[config.mk]
export PLATFORM = ihp-sg13g2
export DESIGN_NAME = lsu_nibble
export DESIGN_NICKNAME = d
export VERILOG_FILES = /design/src/rtl/lsu_nibble.sv
export SDC_FILE = /design/constraint.sdc
export NUM_CORES = 1
export LEC_CHECK = 0
export ABC_AREA = 1
export BUFFER_PORTS_ARGS = -buffer_cell sg13g2_buf_4
export CAP_MARGIN = 20
export CORE_UTILIZATION = 55
export DETAILED_ROUTE_END_ITERATION = 8
export GPL_ROUTABILITY_DRIVEN = 1
export PLACE_DENSITY_LB_ADDON = 0.08
export SLEW_MARGIN = 10
export SYNTH_ARGS = -nofsm -noshare
export SYNTH_HDL_FRONTEND = slang
export SYNTH_SLANG_ARGS = --single-unit
export TNS_END_PERCENT = 1
[constraint.sdc]
create_clock -name clk -period 1.75 [get_ports clk]
set_input_delay 0.35 -clock clk [delete_from_list [all_inputs] [get_ports clk]]
set_output_delay 0.35 -clock clk [all_outputs]
set_load 0.05 [all_outputs]
[src/rtl/lsu_nibble.sv]
// Load/store unit in front of a 2^ADDR_W x DATA_W data memory: one request at a time, single or two-nibble access.
// Optional macro LSU_STATS_EN adds saturating load/store request counters (ld_count, st_count).
module lsu_nibble #(
  parameter int ADDR_W = 8,
  parameter int DATA_W = 4
) (
  input  logic                  clk,
  input  logic                  rst_n,
  input  logic                  req_valid,
  output logic                  req_ready,
  input  logic                  req_we,
  input  logic                  req_pair,
  input  logic [ADDR_W-1:0]     req_addr,
  input  logic [2*DATA_W-1:0]   req_wdata,
  output logic                  rsp_valid,
  input  logic                  rsp_ready,
  output logic [2*DATA_W-1:0]   rsp_rdata,
  output logic                  mem_we,
  output logic [ADDR_W-1:0]     mem_addr,
  output logic [DATA_W-1:0]     mem_wdata,
  input  logic [DATA_W-1:0]     mem_rdata
`ifdef LSU_STATS_EN
  ,
  output logic [15:0]           ld_count,
  output logic [15:0]           st_count
`endif
);

  typedef enum logic [1:0] {S_IDLE, S_ACC0, S_ACC1, S_RESP} state_t;

  state_t                r_state;
  state_t                w_next;
  logic                  r_rdy;
  logic                  r_we;
  logic                  r_pair;
  logic [2*DATA_W-1:0]   r_wdata;
  logic [2*DATA_W-1:0]   r_rdata;
  logic [ADDR_W-1:0]     r_mem_addr;
  logic [DATA_W-1:0]     r_mem_wdata;
  logic                  w_accept;

  function automatic logic [15:0] sat_inc(input logic [15:0] v);
    return (v == 16'hFFFF) ? v : v + 16'd1;
  endfunction

  // r_rdy keeps req_ready low while reset is held and until the first edge after release.
  always_ff @(posedge clk or negedge rst_n) begin
    if (!rst_n) begin
      r_state <= S_IDLE;
      r_rdy   <= 1'b0;
    end else begin
      r_state <= w_next;
      r_rdy   <= 1'b1;
    end
  end

  always_comb begin
    w_next    = r_state;
    req_ready = 1'b0;
    rsp_valid = 1'b0;
    mem_we    = 1'b0;
    w_accept  = 1'b0;
    case (r_state)
      S_IDLE: begin
        req_ready = r_rdy;
        w_accept  = req_valid && r_rdy;
        if (w_accept) w_next = S_ACC0;
      end
      S_ACC0: begin
        mem_we = r_we;
        w_next = r_pair ? S_ACC1 : S_RESP;
      end
      S_ACC1: begin
        mem_we = r_we;
        w_next = S_RESP;
      end
      S_RESP: begin
        rsp_valid = 1'b1;
        if (rsp_ready) w_next = S_IDLE;
      end
      default: w_next = S_IDLE;
    endcase
  end

  // Memory address/data are registered so they hold their last value outside the access states.
  always_ff @(posedge clk or negedge rst_n) begin
    if (!rst_n) begin
      r_we        <= 1'b0;
      r_pair      <= 1'b0;
      r_wdata     <= '0;
      r_rdata     <= '0;
      r_mem_addr  <= '0;
      r_mem_wdata <= '0;
    end else begin
      case (r_state)
        S_IDLE: begin
          if (w_accept) begin
            r_we        <= req_we;
            r_pair      <= req_pair;
            r_wdata     <= req_wdata;
            r_rdata     <= '0;
            r_mem_addr  <= req_addr;
            r_mem_wdata <= req_wdata[DATA_W-1:0];
          end
        end
        S_ACC0: begin
          if (!r_we) r_rdata[DATA_W-1:0] <= mem_rdata;
          if (r_pair) begin
            r_mem_addr  <= r_mem_addr + ADDR_W'(1);
            r_mem_wdata <= r_wdata[2*DATA_W-1:DATA_W];
          end
        end
        S_ACC1: begin
          if (!r_we) r_rdata[2*DATA_W-1:DATA_W] <= mem_rdata;
        end
        default: ;
      endcase
    end
  end

  assign mem_addr  = r_mem_addr;
  assign mem_wdata = r_mem_wdata;
  assign rsp_rdata = r_rdata;

`ifdef LSU_STATS_EN
  logic [15:0] r_ld_count;
  logic [15:0] r_st_count;

  always_ff @(posedge clk or negedge rst_n) begin
    if (!rst_n) begin
      r_ld_count <= '0;
      r_st_count <= '0;
    end else if (w_accept) begin
      if (req_we) r_st_count <= sat_inc(r_st_count);
      else        r_ld_count <= sat_inc(r_ld_count);
    end
  end

  assign ld_count = r_ld_count;
  assign st_count = r_st_count;
`endif

endmodule
[ihp-sg13g2_excerpts/config.mk]
# Some lines of ihp-sg13g2/config.mk
# A value set with ?= is a default, which the design's own settings replace.
export DONT_USE_CELLS += \
sg13g2_lgcp_1 \
sg13g2_sighold \
sg13g2_slgcp_1 \
sg13g2_dfrbp_2
export IO_PLACER_V ?= Metal2
export IO_PLACER_H ?= Metal3
export MIN_ROUTING_LAYER    ?= Metal2
export MAX_ROUTING_LAYER    ?= Metal5
[ihp-sg13g2_excerpts/tech.lef]
# Some lines of ihp-sg13g2/lef/sg13g2_tech.lef
LAYER Metal1
  TYPE ROUTING ;
  DIRECTION HORIZONTAL ;
  PITCH 0.42 ;
  WIDTH 0.16 ;
END Metal1
LAYER Metal2
  TYPE ROUTING ;
  DIRECTION VERTICAL ;
  PITCH 0.48 ;
  WIDTH 0.20 ;
END Metal2
LAYER Metal3
  TYPE ROUTING ;
  DIRECTION HORIZONTAL ;
  PITCH 0.42 ;
  WIDTH 0.20 ;
END Metal3
LAYER Metal4
  TYPE ROUTING ;
  DIRECTION VERTICAL ;
  PITCH 0.48 ;
  WIDTH 0.20 ;
END Metal4
LAYER Metal5
  TYPE ROUTING ;
  DIRECTION HORIZONTAL ;
  PITCH 0.42 ;
  WIDTH 0.20 ;
END Metal5
# Some lines of ihp-sg13g2/lef/sg13g2_stdcell.lef
SITE CoreSite
  CLASS CORE ;
  SIZE 0.48 BY 3.78 ;
END CoreSite
[ihp-sg13g2_excerpts/setRC.tcl]
# Some lines of ihp-sg13g2/setRC.tcl
# Resistance in kohm and capacitance in pF, per um of wire. Final timing uses extracted values instead.
set_layer_rc -layer Metal2 -resistance 2.53519E-03 -capacitance 1.69121E-04
set_layer_rc -layer Metal3 -resistance 1.54329E-03 -capacitance 1.82832E-04
set_layer_rc -layer Metal4 -resistance 6.31424E-04 -capacitance 1.66454E-04
set_layer_rc -layer Metal5 -resistance 6.84051E-04 -capacitance 8.57431E-05
set_wire_rc -signal -resistance 2.07259E-03 -capacitance 1.73072E-04
set_wire_rc -clock -resistance 2.48603E-03 -capacitance 1.44812E-04
[ihp-sg13g2_excerpts/cells.lib]
/* Parts of the Liberty data used for synthesis and timing (excerpt, values as in the source). It
   holds, for a selection of cell families, the type with the most total area after synthesis. Some
   cells of the worst setup path after layout are included. Delay tables are given for some arcs of
   that path. The other tables are samples, cut to their first index points. Everything else is left
   out. */
/* ihp-sg13g2/lib/sg13g2_stdcell_typ_1p20V_25C.lib */
library (sg13g2_stdcell_typ_1p20V_25C) {
  delay_model : table_lookup;
  capacitive_load_unit (1,pf);
  leakage_power_unit : "1pW";
  time_unit : "1ns";
  voltage_unit : "1V";
  nom_temperature : 25;
  nom_voltage : 1.2;
  operating_conditions (sg13g2_stdcell_typ_1p20V_25C) {
    process : 1;
    temperature : 25;
    voltage : 1.2;
  }
  power_lut_template (POWER_7x7ds1) {
    variable_1 : input_transition_time;
    variable_2 : total_output_net_capacitance;
  }
  lu_table_template (TIMING_DELAY_7x7ds1) {
    variable_1 : input_net_transition;
    variable_2 : total_output_net_capacitance;
  }
  power_lut_template (passive_POWER_7x1ds1) {
    variable_1 : input_transition_time;
  }
  cell (sg13g2_a21oi_1) {
    area : 9.072;
    cell_leakage_power : 114.477;
    pin (Y) {
      direction : "output";
      function : "!((A1*A2)+B1)";
      max_capacitance : 0.3;
    }
    pin (A1) {
      direction : "input";
      capacitance : 0.00301392;
    }
    pin (A2) {
      direction : "input";
      capacitance : 0.00304949;
    }
    pin (B1) {
      direction : "input";
      capacitance : 0.00287829;
    }
  }
  cell (sg13g2_buf_1) {
    area : 7.2576;
    pin (X) {
      direction : "output";
      function : "A";
      max_capacitance : 0.3;
      timing () {
        related_pin : "A";
        timing_sense : positive_unate;
        timing_type : combinational;
        cell_rise (TIMING_DELAY_7x7ds1) {
          index_1 ("0.0186, 0.0966, 0.174, 0.3294, 0.6408, 1.263, 2.5074");
          index_2 ("0.001, 0.0234, 0.039, 0.0648, 0.108, 0.18, 0.3");
          values ( \
            "0.0497009, 0.115315, 0.158891, 0.230819, 0.350969, 0.551218, 0.884669", \
            "0.0829743, 0.149228, 0.192875, 0.26469, 0.385024, 0.585176, 0.91895", \
            "0.103788, 0.170779, 0.214343, 0.286279, 0.406452, 0.606907, 0.940268", \
            "0.132908, 0.202704, 0.246186, 0.317797, 0.437829, 0.63809, 0.971759", \
            "0.172056, 0.249008, 0.292117, 0.363637, 0.483223, 0.683356, 1.01661", \
            "0.224761, 0.315172, 0.358203, 0.429152, 0.5489, 0.747993, 1.08054", \
            "0.295565, 0.406667, 0.45348, 0.525325, 0.64542, 0.845755, 1.1786" \
          );
        }
      }
    }
    pin (A) {
      direction : "input";
      capacitance : 0.00226339;
    }
  }
  cell (sg13g2_dfrbpq_1) {
    area : 48.9888;
    cell_leakage_power : 510.516;
    pin (Q) {
      direction : "output";
      function : "IQ";
      max_capacitance : 0.3;
    }
    pin (CLK) {
      direction : "input";
      capacitance : 0.00276968;
      internal_power () {
        rise_power (passive_POWER_7x1ds1) {
          index_1 ("0.0186, 0.0966, 0.174");
          values ( \
            "0.0110468, 0.0106605, 0.0106869" \
          );
        }
      }
    }
    pin (D) {
      direction : "input";
      capacitance : 0.00141962;
    }
    pin (RESET_B) {
      direction : "input";
      capacitance : 0.00508666;
    }
    ff (IQ,IQN) {
      clear : "RESET_B'";
      clocked_on : "CLK";
      next_state : "D";
    }
  }
  cell (sg13g2_inv_2) {
    area : 7.2576;
    pin (Y) {
      direction : "output";
      function : "!(A)";
      max_capacitance : 0.6;
      timing () {
        related_pin : "A";
        timing_sense : negative_unate;
        timing_type : combinational;
        cell_fall (TIMING_DELAY_7x7ds1) {
          index_1 ("0.0186, 0.0966, 0.174, 0.3294, 0.6408, 1.263, 2.5074");
          index_2 ("0.001, 0.0468, 0.078, 0.1296, 0.216, 0.36, 0.6");
          values ( \
            "0.0173028, 0.0716669, 0.106156, 0.163123, 0.258475, 0.417396, 0.68226", \
            "0.0342181, 0.117249, 0.15504, 0.213225, 0.308645, 0.46743, 0.732307", \
            "0.0429622, 0.15119, 0.195612, 0.259395, 0.357625, 0.516723, 0.781222", \
            "0.0539328, 0.201876, 0.259013, 0.336465, 0.4471, 0.613105, 0.878538", \
            "0.0687964, 0.27678, 0.354385, 0.456963, 0.594909, 0.787725, 1.07158", \
            "0.0883517, 0.380479, 0.491683, 0.632519, 0.819937, 1.06572, 1.40555", \
            "0.113438, 0.515765, 0.676644, 0.88139, 1.14059, 1.48104, 1.92428" \
          );
        }
      }
    }
    pin (A) {
      direction : "input";
      capacitance : 0.00567488;
    }
  }
  cell (sg13g2_nand2_1) {
    area : 7.2576;
    cell_leakage_power : 81.2456;
    pin (Y) {
      direction : "output";
      function : "!(A*B)";
      max_capacitance : 0.3;
      internal_power () {
        related_pin : "B";
        rise_power (POWER_7x7ds1) {
          index_1 ("0.0186, 0.0966, 0.174");
          index_2 ("0.001, 0.0234, 0.039");
          values ( \
            "0.00191815, 0.00206323, 0.00203896", \
            "0.00176814, 0.00192937, 0.00193448", \
            "0.00188254, 0.00186873, 0.00190522" \
          );
        }
      }
    }
    pin (A) {
      direction : "input";
      capacitance : 0.00288593;
    }
    pin (B) {
      direction : "input";
      capacitance : 0.00297812;
    }
  }
  cell (sg13g2_nor2b_2) {
    area : 12.7008;
    pin (Y) {
      direction : "output";
      function : "!(A+!B_N)";
      max_capacitance : 0.6;
      timing () {
        related_pin : "B_N";
        timing_sense : positive_unate;
        timing_type : combinational;
        cell_rise (TIMING_DELAY_7x7ds1) {
          index_1 ("0.0186, 0.0966, 0.174, 0.3294, 0.6408, 1.263, 2.5074");
          index_2 ("0.001, 0.0468, 0.078, 0.1296, 0.216, 0.36, 0.6");
          values ( \
            "0.0785573, 0.213982, 0.30378, 0.452294, 0.700361, 1.11411, 1.80351", \
            "0.116584, 0.252127, 0.34221, 0.490906, 0.739416, 1.15316, 1.84362", \
            "0.14183, 0.278166, 0.368214, 0.51686, 0.765546, 1.17908, 1.86885", \
            "0.178896, 0.316831, 0.406917, 0.555457, 0.803968, 1.21797, 1.90772", \
            "0.230183, 0.372619, 0.462722, 0.611102, 0.859727, 1.27363, 1.96328", \
            "0.299348, 0.451771, 0.541562, 0.690273, 0.938432, 1.35275, 2.04218", \
            "0.39223, 0.563752, 0.653312, 0.801278, 1.05065, 1.46385, 2.15312" \
          );
        }
      }
    }
    pin (A) {
      direction : "input";
      capacitance : 0.00567165;
    }
    pin (B_N) {
      direction : "input";
      capacitance : 0.00268047;
    }
  }
  cell (sg13g2_o21ai_1) {
    area : 9.072;
    cell_leakage_power : 126.64;
    pin (Y) {
      direction : "output";
      function : "!((A1+A2)*B1)";
      max_capacitance : 0.3;
    }
    pin (A1) {
      direction : "input";
      capacitance : 0.00337155;
    }
    pin (A2) {
      direction : "input";
      capacitance : 0.0033406;
    }
    pin (B1) {
      direction : "input";
      capacitance : 0.00320963;
    }
  }
}
# The excerpt's cells in the synthesized netlist
[synth_cells_by_type]
columns = ["cell_type", "count", "area_um2"]
rows = [
  ["dfrbpq_1", 29, 1420.7],
  ["nand2_1", 29, 210.5],
  ["o21ai_1", 21, 190.5],
  ["a21oi_1", 18, 163.3],
  ["buf_1", 2, 14.5],
  ["inv_2", 2, 14.5],
  ["nor2b_2", 1, 12.7],
  ["types not in the excerpt (16)", 65, 528.0],
  ["all cells", 167, 2554.6],
]

# Cell delays on the worst setup path of the routed design
# With extracted wires. A load is pins plus wire; the timer also models wire resistance, so a delay can differ from the table's value at that load.
[layout_launch]
path_kind = "flip-flop to flip-flop"
launch_clk_at_ns = 0.2194
[layout_path_arcs]
columns = ["cell_type", "arc", "edges", "input_wire_delay_ns", "in_slew_ns", "load_cap_pF", "cell_delay_ns"]
rows = [
  ["dfrbpq_1", "CLK->Q", "rise->fall", 0.0000, 0.0455, 0.0216, 0.2176],
  ["nor2_2", "A->Y", "fall->rise", 0.0002, 0.0739, 0.0094, 0.0829],
  ["nor2b_2", "B_N->Y", "rise->rise", 0.0000, 0.0591, 0.0304, 0.1848],
  ["inv_2", "A->Y", "rise->fall", 0.0004, 0.1435, 0.0074, 0.0533],
  ["o21ai_1", "B1->Y", "fall->rise", 0.0000, 0.0366, 0.0449, 0.1857],
  ["buf_1", "A->X", "rise->rise", 0.0004, 0.4602, 0.0326, 0.2476],
  ["buf_1", "A->X", "rise->rise", 0.0002, 0.1408, 0.0087, 0.1178],
  ["nor2_1", "B->Y", "rise->fall", 0.0001, 0.0475, 0.0043, 0.0388],
  ["a21oi_1", "B1->Y", "fall->rise", 0.0000, 0.0304, 0.0028, 0.0595],
]
[layout_capture]
arrival_ns = 1.4088
required_ns = 1.8567
setup_slack_ns = 0.4479

==> implementation parameters <==
Parameter                              Value

Timing
  Slew Viols, Final    0
  Number of setup violations in the final report    0
  Hold violation count in the final report    0
  Worst Clk Skew    0.00818 ns
  Number of max-fanout violations in the final report    0
  Maximum clock frequency    0.768 GHz
  Final setup slack of the worst path    0.448 ns
  Transition time at the pin with the least slew margin    0.460 ns
  Setup repair after global routing missed its margin    false
  Setup tns final    0 ns
  Minimum clock period    1.30 ns
  Post-route fraction of the period consumed by the critical path    74.4%
  Worst relative slew slack    81.6%

CTS
  Clock buffers created by TritonCTS    9
  Source-to-sink clock delay at the later pin of the worst-skew pair    0.23 ns
  Clock root cell    sg13g2_buf_2
  Number of sinks handled by clock tree synthesis    29
  Clock transition time at the flip-flop clock pins of the worst setup and hold paths    0.05 ns
  Post-CTS Hold Fix Bufs    0
  Post-CTS resize count    0
  Count of buffers added by post-CTS timing repair for setup    0
  Maximum clock insertion buffer count    2
  Clock tree from TritonCTS    built
  Number of levels the H-tree was split into    3

Setup path
  Endpoint required time on the critical path    1.86 ns
  Max FO, Critical Path    8
  Setup crit start kind    flip-flop
  Most frequent cell on the critical path    sg13g2_buf_1
  WS Path Type    reg -> reg
  Cell count of the worst reg-to-reg path    8
  Delay of the slowest cell on the worst path    0.25 ns
  Worst path cell trace    nor2_2, nor2b_2, inv_2, o21ai_1, buf_1, buf_1, nor2_1, a21oi_1
  Worst reg2reg setup slack    0.45 ns
  Crit path arrival time    1.41 ns
  Critical path endpoint category    flip-flop
  Cell with the largest stage delay on the worst path    sg13g2_buf_1

Route
  Remaining routing DRC violations    0
  Number of iterations in the first detailed-routing pass    4
  Wire length per cell after detailed routing    21.5 um
  Average via count per standard cell    5.34
  Routed via count    1,244
  Total routed wirelength    5000 um
  Metal3 wire length    2120 um
  Top metal layer carrying routed signals    Metal4
  Post-route Metal2 wirelength    2800 um
  Metal4 routed wirelength    80 um
  Iteration-0 DRC Markers    88
  Antenna-violating nets left    0

Layout
  Most common cell after layout, fill and taps aside    sg13g2_buf_4
  Top library cells by usage in the layout, fill and taps aside    sg13g2_buf_4, sg13g2_nand2_1, sg13g2_dfrbpq_1
  Sequential cell area in the final layout    1420 um^2
  Footprint of the multi-input gates    900 um^2
  Diode insertion count for antenna repair    0
  Relative area change from synthesis to final layout    31.5%
  Proportion of layout cells with a drive suffix above 1    27.9%
  Net count, final    258
  Fillers    203

Global routing
  First-pass GRT wire length    8080 um
  Via count of the first global-routing pass    1,285
  Overall Global Routing Usage    6.96%
  Sum of overflow across all layers after global routing    0
  Pin count of the biggest net entering global routing    9
  Antenna violations before repair    0

Yosys
  Syn Nets    193
  Share of the yosys chip area belonging to registers    55.6%
  Seq cells post-synth    29
  Post-Syn Area    2550 um^2
  Average instance area after synthesis    15.3 um^2
  Unique masters post-synth    23
  Post-synthesis instance total    167
  Yosys warnings    1

Placed design
  Global placer's final weighted congestion    0.488
  Number of input and output port buffers inserted    48
  Worst slack at placement    0.306 ns
  Sum of net half-perimeters after detailed placement    4040 um

Flow run
  Max capacitance violation total    0

Min path
  Path type of the worst min-delay path    in -> reg
  Number of cells traversed by the worst hold path    3

Floorplanning
  Io pins    49
  Std cell rows    17
  Vertical extent of the die    103 um
  Overall die width    103 um
  Tap cell instance count    0
  Core box area    4350 um^2
  Area of the die    10,600 um^2
  Initial cell density of the core    58.7%

Power
  Leakage power summed over all cells    85.7 nW
  Power per Cell Area    892 nW/um^2
  Largest voltage drop on the vdd net    9.07 mV

Status
  Outcome    finished, final reports clean
-- cells by family (layout without fill, tap and decap cells) --
kind of cell | after synthesis | in the layout | share of synthesized area [%]
AO/OA/AOI/OAI | 45 | 45 | 17.0
flip-flops | 29 | 29 | 55.6
AND/OR/NAND/NOR | 60 | 60 | 18.3
other | 1 | 1 | 0.284
buffers and inverters | 32 | 98 | 8.88
-- layout make-up --
| class | count | share of cell area [%] |
|---|---|---|
| inverter | 27 | 4.65 |
| clock buffer | 9 | 2.43 |
| tie | 1 | 0.216 |
| timing repair buffer | 59 | 23.1 |
| clock inverter | 3 | 0.486 |
| sequential | 29 | 42.3 |
| multi-input combinational | 105 | 26.8 |
-- state kept, by name, summed over array words and instances (netlist names) --
register	cells
r_wdata	4
mem_wdata	4
r_pair	1
mem_addr	8
rsp_rdata	8
r_we	1
r_rdy	1
r_state	2
-- where the power goes --
group	internal, mW	total, mW	switching, mW
logic	0.465	1.29	0.828
registers	1.32	1.45	0.132
clock network	0.106	0.257	0.151
total	1.89	3.00	1.11
-- metrics by stage --
stage	power, mW	std cells	area (um^2)	hold slack [ns]	utilization, %
3_3_place_gp	2.71	221	3260	0.286	75.0
3_5_place_dp	2.75	221	3260	0.291	75.0
5_1_grt	3.16	233	3360	0.260	77.2
2_1_floorplan	2.31	167	2550	0.279	-
6_report	3.00	233	3360	0.281	77.2
4_1_cts	3.01	233	3360	0.276	77.2
-- layer usage --
| metal | up-vias | GRT usage [%] |
|---|---|---|
| Metal2 | 544 | 18.3 |
| Metal4 | 0 | 0 |
| Metal3 | 21 | 10.6 |
| Metal1 | 679 | - |
| Metal5 | - | 0 |
-- worst max-delay path: cells and delay by family (launching register included) --
family | cells | cell delay (ns)
buffers and inverters | 3 | 0.42
AND/OR/NAND/NOR | 3 | 0.30
AO/OA/AOI/OAI | 2 | 0.25
flip-flops | 1 | 0.22
-- synthesized netlist by cell type (all sizes together) --
library cell  count  share of area [%]
dfrbpq           29                 56
nand2            29                8.2
inv              27                6.1
a21oi            21                8.1
o21ai            21                7.5
nor2             19                5.5
buf               5                2.8
nand2b            4                1.4
nand3             3                1.1
a21o              2               0.99
nor2b             2               0.85
a22oi             1               0.42
and2              1               0.36
nand4             1               0.43
nor3              1               0.36
tiehi             1               0.28
-- worst paths after layout --
kind	startpoint	endpoint
worst max register to register	r_state[0]$_DFFE_PN0P_	mem_wdata[3]$_DFFE_PN0P_
max in group asynchronous	rst_n	mem_addr[4]$_DFFE_PN0P_
worst min-delay path	req_wdata[4]	r_wdata[4]$_DFFE_PN0P_
min in group asynchronous	rst_n	rsp_rdata[0]$_DFFE_PN0P_
worst min register to register	rsp_rdata[7]$_DFFE_PN0P_	rsp_rdata[7]$_DFFE_PN0P_
worst max-delay path	r_state[0]$_DFFE_PN0P_	mem_wdata[3]$_DFFE_PN0P_
Note: power is estimated with default switching activity, not from simulation.
